This run uses the ASAP7 PDK with modified .lib files. The gates' delay, capacitance and power values were changed, so the results differ from those of the original ASAP7. The other PDK files (.lef, .gds, wire RC) are unchanged.

## src/rtl/hazard_forward_ctrl.sv

```systemverilog
// Hazard / forwarding control for the 5-stage MIPS pipeline.
// Shadows the register-usage info of the instructions in EX, MEM and WB. From
// that state it selects the EX operand-mux inputs. From the same state and the
// instruction now in ID it raises the load-use stall and the bubble request.
// Ports:
//   Clk, Rst_n         clock (rising edge) and asynchronous active-low reset
//   id_*               decoded fields of the instruction currently in ID
//   flush              taken branch/jump resolved in EX; kill the ID instruction
//   fwd_a_sel/b_sel    00 regfile, 01 WB result, 10 MEM ALU result
//   stall              load-use hazard this cycle
//   pc_write           PC enable (~stall)
//   ifid_write         IF/ID enable (~stall)
//   bubble             zero the ID/EX control fields this edge (stall | flush)
// The outputs are combinational, so they are valid in the same cycle as the
// ID inputs.
module hazard_forward_ctrl #(
    parameter int unsigned REG_ADDR_W = 5
) (
    input  logic                  Clk,
    input  logic                  Rst_n,
    input  logic                  id_valid,
    input  logic [REG_ADDR_W-1:0] id_rs,
    input  logic [REG_ADDR_W-1:0] id_rt,
    input  logic                  id_uses_rs,
    input  logic                  id_uses_rt,
    input  logic [REG_ADDR_W-1:0] id_dst,
    input  logic                  id_regwrite,
    input  logic                  id_memread,
    input  logic                  flush,
    output logic [1:0]            fwd_a_sel,
    output logic [1:0]            fwd_b_sel,
    output logic                  stall,
    output logic                  pc_write,
    output logic                  ifid_write,
    output logic                  bubble
);

    localparam logic [1:0] SEL_RF  = 2'b00;
    localparam logic [1:0] SEL_WB  = 2'b01;
    localparam logic [1:0] SEL_MEM = 2'b10;

    typedef struct packed {
        logic                  valid;
        logic [REG_ADDR_W-1:0] rs;
        logic [REG_ADDR_W-1:0] rt;
        logic                  uses_rs;
        logic                  uses_rt;
        logic [REG_ADDR_W-1:0] dst;
        logic                  regwrite;
        logic                  memread;
    } stage_t;

    stage_t ex_q, mem_q, wb_q;
    stage_t id_entry;
    logic   ex_load;

    // A stage can forward only when it really writes a register other than $0.
    function automatic logic is_producer(input stage_t s);
        return s.valid & s.regwrite & (s.dst != '0);
    endfunction

    // MEM wins over WB. A load in MEM never forwards because the load-use stall
    // has already moved it to WB. The WB match does not look at the uses flag;
    // that flag gates only the MEM match.
    function automatic logic [1:0] fwd_sel(input stage_t ex, input stage_t mem,
                                           input stage_t wb, input logic uses,
                                           input logic [REG_ADDR_W-1:0] src);
        logic [1:0] sel;
        sel = SEL_RF;
        if (ex.valid) begin
            if (uses && is_producer(mem) && !mem.memread && mem.dst == src) begin
                sel = SEL_MEM;
            end else if (is_producer(wb) && wb.dst == src) begin
                sel = SEL_WB;
            end
        end
        return sel;
    endfunction

    // Collect the ID fields into a single stage record.
    always_comb begin
        id_entry          = '0;
        id_entry.valid    = id_valid;
        id_entry.rs       = id_rs;
        id_entry.rt       = id_rt;
        id_entry.uses_rs  = id_uses_rs;
        id_entry.uses_rt  = id_uses_rt;
        id_entry.dst      = id_dst;
        id_entry.regwrite = id_regwrite;
        id_entry.memread  = id_memread;
    end

    // Hazard detection and forwarding selects. Flush suppresses the stall.
    always_comb begin
        fwd_a_sel  = SEL_RF;
        fwd_b_sel  = SEL_RF;
        stall      = 1'b0;
        fwd_a_sel  = fwd_sel(ex_q, mem_q, wb_q, ex_q.uses_rs, ex_q.rs);
        fwd_b_sel  = fwd_sel(ex_q, mem_q, wb_q, ex_q.uses_rt, ex_q.rt);
        stall      = id_valid & ~flush & ex_q.memread & is_producer(ex_q)
                   & ((id_uses_rs & (id_rs == ex_q.dst))
                    | (id_uses_rt & (id_rt == ex_q.dst)));
        pc_write   = ~stall;
        ifid_write = ~stall;
        bubble     = stall | flush;
    end

    assign ex_load = id_valid & ~stall & ~flush;

    // Tracking pipeline. A stalled or flushed slot enters EX as an all-zero bubble.
    always_ff @(posedge Clk or negedge Rst_n) begin
        if (!Rst_n) begin
            ex_q  <= '0;
            mem_q <= '0;
            wb_q  <= '0;
        end else begin
            wb_q  <= mem_q;
            mem_q <= ex_q;
            ex_q  <= ex_load ? id_entry : '0;
        end
    end

endmodule

```

## config.mk

```make
export PLATFORM = asap7
export DESIGN_NAME = hazard_forward_ctrl
export DESIGN_NICKNAME = d
export VERILOG_FILES = /design/src/rtl/hazard_forward_ctrl.sv
export SDC_FILE = /design/constraint.sdc
export NUM_CORES = 1
export LEC_CHECK = 0
export ABC_AREA = 1
export BUFFER_PORTS_ARGS = -buffer_cell BUFx2_ASAP7_75t_R
export CAP_MARGIN = 15
export CORE_MARGIN = 2
export CORE_UTILIZATION = 45
export CORNER = TC
export DETAILED_ROUTE_END_ITERATION = 10
export PLACE_DENSITY = 0.66
export SLEW_MARGIN = 20
export SYNTH_ARGS = -nofsm -noshare
export SYNTH_HDL_FRONTEND = slang
export SYNTH_SLANG_ARGS = --single-unit
export TC_NLDM_LIB_FILES = /design/modified/asap7sc7p5t_AO_RVT_TT_nldm_211120.lib /design/modified/asap7sc7p5t_INVBUF_RVT_TT_nldm_220122.lib /design/modified/asap7sc7p5t_OA_RVT_TT_nldm_211120.lib /design/modified/asap7sc7p5t_SIMPLE_RVT_TT_nldm_211120.lib /design/modified/asap7sc7p5t_SEQ_RVT_TT_nldm_220123.lib
```

## constraint.sdc

```tcl
# times in ps, capacitances in fF
create_clock -name Clk -period 240 [get_ports Clk]
set_input_delay 48 -clock Clk [delete_from_list [all_inputs] [get_ports Clk]]
set_output_delay 48 -clock Clk [all_outputs]
set_load 2 [all_outputs]
```

## asap7_excerpts/config.mk

```make
# Some lines of asap7/config.mk
# A value set with ?= is a default, which the design's own settings replace.
export DONT_USE_CELLS          = *x1p*_ASAP7* *xp*_ASAP7*
export DONT_USE_CELLS          += SDF* ICG*
export MIN_ROUTING_LAYER       ?= M2
export MIN_CLK_ROUTING_LAYER   ?= M4
export MAX_ROUTING_LAYER       ?= M7
```

## asap7_excerpts/tech.lef

```lef
# Some lines of asap7/lef/asap7_tech_1x_201209.lef
LAYER M2
  TYPE ROUTING ;
  DIRECTION HORIZONTAL ;
  WIDTH 0.018 ;
  PITCH 0.045 0.036 ;
END M2
LAYER M3
  TYPE ROUTING ;
  DIRECTION VERTICAL ;
  PITCH 0.036 ;
  WIDTH 0.018 ;
END M3
LAYER M4
  TYPE ROUTING ;
  DIRECTION HORIZONTAL ;
  PITCH 0.048 ;
  WIDTH 0.024 ;
END M4
LAYER M5
  TYPE ROUTING ;
  DIRECTION VERTICAL ;
  PITCH 0.048 ;
  WIDTH 0.024 ;
END M5
LAYER M6
  TYPE ROUTING ;
  DIRECTION HORIZONTAL ;
  PITCH 0.064 ;
  WIDTH 0.032 ;
END M6
LAYER M7
  TYPE ROUTING ;
  DIRECTION VERTICAL ;
  PITCH 0.064 ;
  WIDTH 0.032 ;
  TYPE ROUTING ;
  DIRECTION VERTICAL ;
END M7
# Some lines of asap7/lef/asap7sc7p5t_28_R_1x_220121a.lef
SITE asap7sc7p5t
  CLASS CORE ;
  SIZE 0.054 BY 0.270 ;
END asap7sc7p5t
```

## asap7_excerpts/setRC.tcl

```tcl
# Some lines of asap7/setRC.tcl
# Resistance in kohm and capacitance in fF, per um of wire. Final timing uses extracted values instead.
set_layer_rc -layer M2 -resistance 4.62311E-02 -capacitance 1.84542E-01
set_layer_rc -layer M3 -resistance 3.63251E-02 -capacitance 1.53955E-01
set_layer_rc -layer M4 -resistance 2.03083E-02 -capacitance 1.89434E-01
set_layer_rc -layer M5 -resistance 1.93005E-02 -capacitance 1.71593E-01
set_layer_rc -layer M6 -resistance 1.18619E-02 -capacitance 1.76146E-01
set_layer_rc -layer M7 -resistance 1.25311E-02 -capacitance 1.47030E-01
set_wire_rc -signal -resistance 3.23151E-02 -capacitance 1.73323E-01
set_wire_rc -clock -resistance 5.13971E-02 -capacitance 1.44549E-01
```

## asap7_excerpts/modified/cells.lib

```liberty
/* Modified .lib (not the original ASAP7 values) */
/* Excerpt of the modified library that the flow read. It holds, for a selection of cell families,
   the type with the most total area after synthesis. Some cells of the worst setup path after
   synthesis are included. Some of that path's arcs have their delay table, with only the index
   points near the path's slews and loads. Of an arc's conditions, only those that set its delay on
   the path are kept. Further tables are examples, with their first few index points only. Units and
   nominal conditions, the same in each file, are given once. Other cells, attributes and tables are
   omitted. */
/* /design/modified/asap7sc7p5t_AO_RVT_TT_nldm_211120.lib (modified) */
library (asap7sc7p5t_AO_RVT_TT_nldm_211120) {
  delay_model : table_lookup;
  capacitive_load_unit (1,ff);
  leakage_power_unit : "1pW";
  time_unit : "1ps";
  voltage_unit : "1V";
  input_threshold_pct_fall : 50;
  input_threshold_pct_rise : 50;
  nom_voltage : 0.7;
  output_threshold_pct_fall : 50;
  output_threshold_pct_rise : 50;
  slew_lower_threshold_pct_fall : 10;
  slew_lower_threshold_pct_rise : 10;
  slew_upper_threshold_pct_fall : 90;
  slew_upper_threshold_pct_rise : 90;
  lu_table_template (delay_template_7x7_x1) {
    variable_1 : input_net_transition;
    variable_2 : total_output_net_capacitance;
  }
  power_lut_template (power_template_7x7_x1) {
    variable_1 : input_transition_time;
    variable_2 : total_output_net_capacitance;
  }
  cell (AOI211x1_ASAP7_75t_R) {
    area : 0.17496;
    leakage_power () {
      value : 80.882;
    }
    pin (Y) {
      direction : output;
      function : "(!A1 * !B * !C) + (!A2 * !B * !C)";
      max_capacitance : 46.08;
      timing () {
        related_pin : "A1";
        timing_sense : negative_unate;
        timing_type : combinational;
        cell_rise (delay_template_7x7_x1) {
          index_1 ("5, 10, 20");
          index_2 ("0.72, 1.44");
          values ( \
            "11.558, 15.2088", \
            "12.6916, 16.3523", \
            "14.5772, 18.2822" \
          );
        }
      }
      internal_power () {
        related_pin : "C";
        when : "(!A1 * !A2 * !B)";
        rise_power (power_template_7x7_x1) {
          index_1 ("5, 10, 20");
          index_2 ("0.72, 1.44");
          values ( \
            "0.217022, 0.219871", \
            "0.211715, 0.214463", \
            "0.207322, 0.210286" \
          );
        }
      }
    }
    pin (A1) {
      direction : input;
      capacitance : 0.772071;
    }
    pin (A2) {
      direction : input;
      capacitance : 0.850755;
    }
    pin (B) {
      direction : input;
      capacitance : 0.827832;
    }
    pin (C) {
      direction : input;
      capacitance : 0.906339;
    }
  }
}
/* /design/modified/asap7sc7p5t_INVBUF_RVT_TT_nldm_220122.lib (modified) */
library (asap7sc7p5t_INVBUF_RVT_TT_nldm_211120) {
  lu_table_template (delay_template_7x7_x1) {
    variable_1 : input_net_transition;
    variable_2 : total_output_net_capacitance;
  }
  cell (BUFx2_ASAP7_75t_R) {
    area : 0.0729;
    leakage_power () {
      value : 88.6769;
    }
    pin (Y) {
      direction : output;
      function : "A";
      max_capacitance : 92.16;
      timing () {
        related_pin : "A";
        timing_sense : positive_unate;
        timing_type : combinational;
        cell_rise (delay_template_7x7_x1) {
          index_1 ("10, 20, 40, 80");
          index_2 ("1.44, 2.88");
          values ( \
            "16.0975, 18.8898", \
            "18.8765, 21.6878", \
            "23.4847, 26.384", \
            "29.7292, 32.7148" \
          );
        }
      }
    }
    pin (A) {
      direction : input;
      capacitance : 0.42208;
    }
  }
  cell (INVx1_ASAP7_75t_R) {
    area : 0.04374;
    leakage_power () {
      value : 37.8575;
    }
    pin (Y) {
      direction : output;
      function : "!A";
      max_capacitance : 46.08;
      timing () {
        related_pin : "A";
        timing_sense : negative_unate;
        timing_type : combinational;
        cell_rise (delay_template_7x7_x1) {
          index_1 ("5, 10");
          index_2 ("1.44, 2.88");
          values ( \
            "9.15236, 14.4852", \
            "10.8028, 16.101" \
          );
        }
      }
    }
    pin (A) {
      direction : input;
      capacitance : 0.539337;
    }
  }
}
/* /design/modified/asap7sc7p5t_OA_RVT_TT_nldm_211120.lib (modified) */
library (asap7sc7p5t_OA_RVT_TT_nldm_211120) {
  lu_table_template (delay_template_7x7_x1) {
    variable_1 : input_net_transition;
    variable_2 : total_output_net_capacitance;
  }
  cell (OA22x2_ASAP7_75t_R) {
    area : 0.1458;
    leakage_power () {
      value : 122.133;
    }
    pin (Y) {
      direction : output;
      function : "(A1 * B1) + (A1 * B2) + (A2 * B1) + (A2 * B2)";
      max_capacitance : 92.16;
      timing () {
        related_pin : "A1";
        timing_sense : positive_unate;
        timing_type : combinational;
        cell_rise (delay_template_7x7_x1) {
          index_1 ("5, 10");
          index_2 ("1.44, 2.88, 5.76");
          values ( \
            "23.3998, 27.3302, 34.0963", \
            "24.9889, 28.9065, 35.6772" \
          );
        }
      }
    }
    pin (A1) {
      direction : input;
      capacitance : 0.563652;
    }
    pin (A2) {
      direction : input;
      capacitance : 0.603439;
    }
    pin (B1) {
      direction : input;
      capacitance : 0.515157;
    }
    pin (B2) {
      direction : input;
      capacitance : 0.571299;
    }
  }
}
/* /design/modified/asap7sc7p5t_SIMPLE_RVT_TT_nldm_211120.lib (modified) */
library (asap7sc7p5t_SIMPLE_RVT_TT_nldm_211120) {
  lu_table_template (delay_template_7x7_x1) {
    variable_1 : input_net_transition;
    variable_2 : total_output_net_capacitance;
  }
  power_lut_template (power_template_7x7_x1) {
    variable_1 : input_transition_time;
    variable_2 : total_output_net_capacitance;
  }
  cell (AND2x2_ASAP7_75t_R) {
    area : 0.08748;
    leakage_power () {
      value : 140.799;
    }
    pin (Y) {
      direction : output;
      function : "(A * B)";
      max_capacitance : 92.16;
    }
    pin (A) {
      direction : input;
      capacitance : 0.372161;
    }
    pin (B) {
      direction : input;
      capacitance : 0.405268;
    }
  }
  cell (AND2x4_ASAP7_75t_R) {
    area : 0.1458;
    pin (Y) {
      direction : output;
      function : "(A * B)";
      max_capacitance : 184.32;
      timing () {
        related_pin : "B";
        timing_sense : positive_unate;
        timing_type : combinational;
        cell_fall (delay_template_7x7_x1) {
          index_1 ("10, 20, 40");
          index_2 ("2.88, 5.76, 11.52");
          values ( \
            "18.3569, 21.177, 26.0186", \
            "21.6985, 24.5126, 29.219", \
            "27.5178, 30.3903, 35.2884" \
          );
        }
      }
    }
    pin (A) {
      direction : input;
      capacitance : 0.787571;
    }
    pin (B) {
      direction : input;
      capacitance : 0.759541;
    }
  }
  cell (NAND3x2_ASAP7_75t_R) {
    area : 0.2916;
    leakage_power () {
      value : 168.459;
    }
    pin (Y) {
      direction : output;
      function : "(!A) + (!B) + (!C)";
      max_capacitance : 92.16;
      timing () {
        related_pin : "C";
        timing_sense : negative_unate;
        timing_type : combinational;
        cell_rise (delay_template_7x7_x1) {
          index_1 ("5, 10");
          index_2 ("1.44, 2.88");
          values ( \
            "18.4247, 22.3281", \
            "20.6306, 24.6014" \
          );
        }
      }
    }
    pin (A) {
      direction : input;
      capacitance : 2.0622;
    }
    pin (B) {
      direction : input;
      capacitance : 2.01581;
    }
    pin (C) {
      direction : input;
      capacitance : 1.86004;
    }
  }
  cell (NOR2x1_ASAP7_75t_R) {
    area : 0.08748;
    leakage_power () {
      value : 45.1345;
    }
    pin (Y) {
      direction : output;
      function : "(!A * !B)";
      max_capacitance : 46.08;
      timing () {
        related_pin : "A";
        timing_sense : negative_unate;
        timing_type : combinational;
        cell_rise (delay_template_7x7_x1) {
          index_1 ("5, 10");
          index_2 ("0.72, 1.44");
          values ( \
            "12.4398, 16.2004", \
            "14.4552, 18.2454" \
          );
        }
      }
    }
    pin (A) {
      direction : input;
      capacitance : 0.831129;
    }
    pin (B) {
      direction : input;
      capacitance : 0.844259;
    }
  }
  cell (OR3x1_ASAP7_75t_R) {
    area : 0.08748;
    leakage_power () {
      value : 55.3204;
    }
    pin (Y) {
      direction : output;
      function : "(A) + (B) + (C)";
      max_capacitance : 46.08;
      timing () {
        related_pin : "A";
        timing_sense : positive_unate;
        timing_type : combinational;
        cell_rise (delay_template_7x7_x1) {
          index_1 ("5, 10, 20");
          index_2 ("0.72, 1.44");
          values ( \
            "13.7038, 16.8559", \
            "15.4298, 18.5759", \
            "18.3911, 21.5448" \
          );
        }
      }
    }
    pin (A) {
      direction : input;
      capacitance : 0.615169;
    }
    pin (B) {
      direction : input;
      capacitance : 0.575184;
    }
    pin (C) {
      direction : input;
      capacitance : 0.575482;
    }
  }
  cell (TIEHIx1_ASAP7_75t_R) {
    area : 0.04374;
    leakage_power () {
      value : 0.499795;
    }
    pin (H) {
      direction : output;
      function : "1";
    }
  }
  cell (XNOR2x2_ASAP7_75t_R) {
    area : 0.16038;
    leakage_power () {
      value : 179.768;
    }
    pin (Y) {
      direction : output;
      function : "(A * B) + (!A * !B)";
      max_capacitance : 92.16;
      internal_power () {
        related_pin : "B";
        when : "!A";
        rise_power (power_template_7x7_x1) {
          index_1 ("5, 10, 20");
          index_2 ("1.44, 2.88");
          values ( \
            "0.842269, 0.85575", \
            "0.835459, 0.848381", \
            "0.825431, 0.838354" \
          );
        }
      }
    }
    pin (A) {
      direction : input;
      capacitance : 0.924022;
    }
    pin (B) {
      direction : input;
      capacitance : 0.893331;
    }
  }
  cell (XOR2x1_ASAP7_75t_R) {
    area : 0.17496;
    pin (Y) {
      direction : output;
      function : "(A * !B) + (!A * B)";
      max_capacitance : 46.08;
      timing () {
        related_pin : "B";
        timing_sense : positive_unate;
        timing_type : combinational;
        when : "!A";
        cell_fall (delay_template_7x7_x1) {
          index_1 ("10, 20, 40");
          index_2 ("0.72, 1.44, 2.88");
          values ( \
            "22.7787, 24.7302, 27.9374", \
            "25.8758, 27.843, 31.0886", \
            "31.6267, 33.6635, 36.8388" \
          );
        }
      }
    }
    pin (A) {
      direction : input;
      capacitance : 1.44305;
    }
    pin (B) {
      direction : input;
      capacitance : 1.44645;
    }
  }
}
/* /design/modified/asap7sc7p5t_SEQ_RVT_TT_nldm_220123.lib (modified) */
library (asap7sc7p5t_SEQ_RVT_TT_nldm_220123) {
  lu_table_template (delay_template_7x7) {
    variable_1 : input_net_transition;
    variable_2 : total_output_net_capacitance;
  }
  power_lut_template (passive_power_template_7x1) {
    variable_1 : input_transition_time;
  }
  cell (DFFASRHQNx1_ASAP7_75t_R) {
    area : 0.37908;
    leakage_power () {
      value : 164.476;
    }
    pin (QN) {
      direction : output;
      function : "IQN";
      max_capacitance : 46.08;
      timing () {
        related_pin : "CLK";
        timing_sense : non_unate;
        timing_type : rising_edge;
        cell_fall (delay_template_7x7) {
          index_1 ("5, 10");
          index_2 ("2.88, 5.76, 11.52");
          values ( \
            "54.445, 65.3227, 82.8306", \
            "55.8458, 66.7233, 84.2351" \
          );
        }
      }
    }
    pin (CLK) {
      direction : input;
      capacitance : 0.449012;
      internal_power () {
        when : "(!D * !RESETN * !SETN * !QN)";
        rise_power (passive_power_template_7x1) {
          index_1 ("5, 10, 20");
          values ( \
            "0.37916, 0.375033, 0.368104" \
          );
        }
      }
    }
    pin (D) {
      direction : input;
      capacitance : 0.544829;
    }
    pin (RESETN) {
      direction : input;
      capacitance : 0.717596;
    }
    pin (SETN) {
      direction : input;
      capacitance : 1.04707;
    }
    ff (IQN,IQNN) {
      clear : "!SETN";
      clocked_on : "CLK";
      next_state : "!D";
      preset : "!RESETN";
    }
  }
}
```

(results with the modified .lib)
---- Cells and area after synthesis, for the excerpt's cell types ----
instances and area
  library cell      number  total area (µm²)
  DFFASRHQNx1       35      13.268
  AOI211x1          22      3.849
  XNOR2x2           15      2.406
  XOR2x1            9       1.575
  INVx1             34      1.487
  AND2x2            8       0.700
  NAND3x2           2       0.583
  BUFx2             6       0.437
  NOR2x1            5       0.437
  AND2x4            1       0.146
  OA22x2            1       0.146
  OR3x1             1       0.087
  TIEHIx1           1       0.044
  other types (15)  33      3.689
  total             173     28.854

---- Worst setup path after synthesis, arc by arc ----
Ideal clock, no wire load.
launch
  kind .................................... register -> output
  launch clock arrival .................... 0.0 ps
arc by arc
  library cell  pins     edge in and out  slew at the input (ps)  load (fF)  arc delay (ps)  output arrival (ps)
  DFFASRHQNx1   CLK->QN  rise->fall       0.0                     4.61       59.6            59.6
  XOR2x1        B->Y     fall->fall       39.8                    0.76       31.7            91.3
  AND2x4        B->Y     fall->fall       17.8                    1.77       19.9            111.1
  NAND3x2       C->Y     fall->rise       7.3                     1.59       19.9            131.0
  NAND2x2       B->Y     rise->fall       25.5                    3.43       19.4            150.4
  AND2x6        B->Y     fall->fall       22.9                    2.54       25.3            175.8
  INVx1         A->Y     fall->rise       9.4                     2.42       14.2            190.0
  BUFx2         A->Y     rise->rise       22.0                    2.00       20.4            210.4
end of the path
  data arrival time ....................... 210.4 ps
  data required time ...................... 192.0 ps
  setup slack ............................. -18.4 ps

(results with the modified .lib)
==> reports/qor.csv <==
metric,value,unit
status,"finished, violations left",
failing checks,negative setup slack,
unrepaired setup endpoints after global routing,true,
Seq cells post-synth,35,
wire length per cell,1.47,µm
Starting Density,0.464,
switch share,0.263,
"worst slack, placed",-5.07,ps
die area,144,µm²
CORE AREA,62.2,µm²
DR iter-0 viols,35,
crit path max-delay cell type,DFFASRHQNx1,
layout cell share with drive strength beyond 1,0.391,
Die Height,12.0,µm
Detail Placement HPWL,389,µm
Lkg Pwr,0.0171,µW
WHS,18.5,ps
Tmin final,285,ps
Post-Syn Area,28.9,µm²
CP Max Fanout,3,
H-tree depth,2,
synthesis-to-finish area growth,27.7,%
final worst setup slack,-44.8,ps
clock power share,0.275,
final setup fails,8,
register area share after synthesis,0.460,
max_slew headroom,0.582,
vias in the first global route,1658,
endpoint class of the critical path,output pin,
Via Count,1652,
final hold vios,0,
Arrival @ worst endpoint,237,ps
Port Buffers,30,
Mapped Cells,173,
max-slew violation count,0,
Tightest Hold Check Type,in2reg,
clk buf depth,2,
"Clk Latency, worst-skew pair",42,ps
drt drc,0,
"non-filler cells, final",319,
Placed Cells,304,
CP Cell Sequence,XOR2x1 -> AND2x2 -> NAND3x2 -> NAND2x2 -> AND2x6 -> INVx4 -> BUFx6f,
1st-pass router iterations,3,
clock root buffer,BUFx2,
worst-margin pin slew,134,ps
clock-pin slew on the worst setup and hold paths,27,ps
total grt overflow,0,
worst stage delay on the critical path,62,ps
Detail Route Antenna Nets,0,
Comb pwr share,0.219,
die width,12.0,µm
critical path class,reg2out,
max frequency,3510,MHz
Psw,88.8,µW
Startpoint Class,flop,
CTS tree,built,
multi-input logic area,13.1,µm²
hold buffer count at cts,0,
largest net degree at the start of global routing,36,
"Req. time, crit path",192,ps
gp weighted congestion,0.564,
first-pass GRT wire length,790,µm
Fillers,332,
via density per instance,5.18,
IO Count,31,
Synth cell types,28,
Pint,249,µW
worst clock skew,3.70,ps
register area,13.3,µm²
Power per Cell Area,9180,nW/µm²
Ant. Diodes,0,
Final nets,284,
Row Count,29,
Worst VDD drop,2.58,mV
CTS Buf Count,5,
Final period util,1.19,
Mean Syn Cell Area,0.167,µm²
clock sinks,35,
max-cap viol count,0,
placed inst area,35.1,µm²
Post-Route Utilization,0.593,
Yosys warnings,1,
design area,36.8,µm²
Seq pwr share,0.507,
total track usage,0.0424,
final WL,470,µm
[metal layers]
layer | wire length (µm) | up-vias | share of wire | track usage
M4 | 45 | 18 | 0.096 | 0.0243
M1 | - | 672 | - | -
M7 | 0 | - | 0 | 0
M5 | 19 | 0 | 0.040 | 0.0166
M2 | 162 | 898 | 0.34 | 0.0783
M6 | 0 | 0 | 0 | 0
M3 | 243 | 64 | 0.52 | 0.0879
[cell type report]
cell class / instances / share of cell area
Clock inverter: 1 / 0.00198
Tap cell: 58 / 0.0459
Clock buffer: 6 / 0.0139
Multi-Input combinational cell: 91 / 0.356
Tie cell: 35 / 0.0416
Timing Repair Buffer: 55 / 0.131
Inverter: 38 / 0.0495
Sequential cell: 35 / 0.360
[flip-flops by register name (all words and copies together), names as in the netlist]
signal	flops
mem_q	8
ex_q	20
wb_q	7
[cells by family after synthesis]
family,Yosys count,share of synthesized area
AO/OA/AOI/OAI,31,0.175
XOR/XNOR,24,0.138
buffers and inverters,46,0.0859
flip-flops,35,0.460
other,1,0.00152
AND/OR/NAND/NOR,36,0.140
[what timing repair did]
action,CTS,global route
setup buffers,4,4
resized for setup,14,4
pin swaps,8,10
setup endpoints to repair,8,8
[stage by stage]
stage | power [µW] | setup TNS [ps]
detailed placement | 247 | -11.6
floorplan | 226 | -2.77
finish | 338 | -287
CTS | 339 | -320
global route | 349 | -362
global placement | 246 | -12.0
[worst max-delay path, delay by kind of cell, from the launching register on]
kind,cells,cell delay [ps]
buffers and inverters,2,19
and+or+nand+nor,4,84
DFF,1,62
xor gates and xnor gates,1,29
[Yosys cell counts]
library cell | n | area share
AND2x2 | 8 | 0.024
AND2x4 | 1 | 0.0051
AND2x6 | 1 | 0.0061
AND3x1 | 6 | 0.018
AND4x1 | 3 | 0.011
AND4x2 | 1 | 0.0040
AO21x2 | 1 | 0.0035
AOI211x1 | 22 | 0.13
AOI21x1 | 3 | 0.012
AOI221x1 | 1 | 0.0071
AOI22x1 | 2 | 0.010
BUFx2 | 6 | 0.015
BUFx6f | 2 | 0.010
DFFASRHQNx1 | 35 | 0.46
INVx1 | 34 | 0.052
INVx2 | 3 | 0.0061
INVx4 | 1 | 0.0030
NAND2x1 | 4 | 0.012
NAND2x2 | 2 | 0.010
NAND3x1 | 2 | 0.011
NAND3x2 | 2 | 0.020
NOR2x1 | 5 | 0.015
OA21x2 | 1 | 0.0035
OA22x2 | 1 | 0.0051
OR3x1 | 1 | 0.0030
TIEHIx1 | 1 | 0.0015
XNOR2x2 | 15 | 0.083
XOR2x1 | 9 | 0.055
[path summary, 6_finish.rpt]
path	startpoint	end	slack, ps	depth (start not counted)
min reg2reg	ex_q[0]$_DFF_PN0_	mem_q[0]$_DFF_PN0_	39	1
min in group asynchronous	Rst_n	ex_q[2]$_DFF_PN0_	21	1
max	ex_q[4]$_DFF_PN0_	ifid_write	-45	7
min	id_dst[4]	ex_q[6]$_DFF_PN0_	19	3
max reg2reg	ex_q[4]$_DFF_PN0_	ex_q[18]$_DFF_PN0_	12	7
max in group asynchronous	Rst_n	wb_q[2]$_DFF_PN0_	183	1
[power groups by stage]
stage | clock, µW | sequential (µW) | combinational (µW)
4_1_cts | 94.9 | 171 | 72.4
2_1_floorplan | 0 | 176 | 50.7
3_3_place_gp | 0 | 176 | 70.1
3_5_place_dp | 0 | 176 | 70.5
5_1_grt | 99.9 | 172 | 77.7
6_report | 92.8 | 171 | 74.0
[layout by cell type, fill, tap and decap left out, types with 3 or more instances in the layout]
cell	count
INVx2	5
BUFx2	28
XNOR2x2	15
NOR2x1	5
BUFx3	26
AOI21x1	3
DFFASRHQNx1	35
INVx1	31
BUFx6f	7
NAND2x1	4
TIEHIx1	35
AND4x1	3
AOI211x1	22
AND3x1	6
XOR2x1	9
AND2x2	7
(Power assumes the default switching activity.)
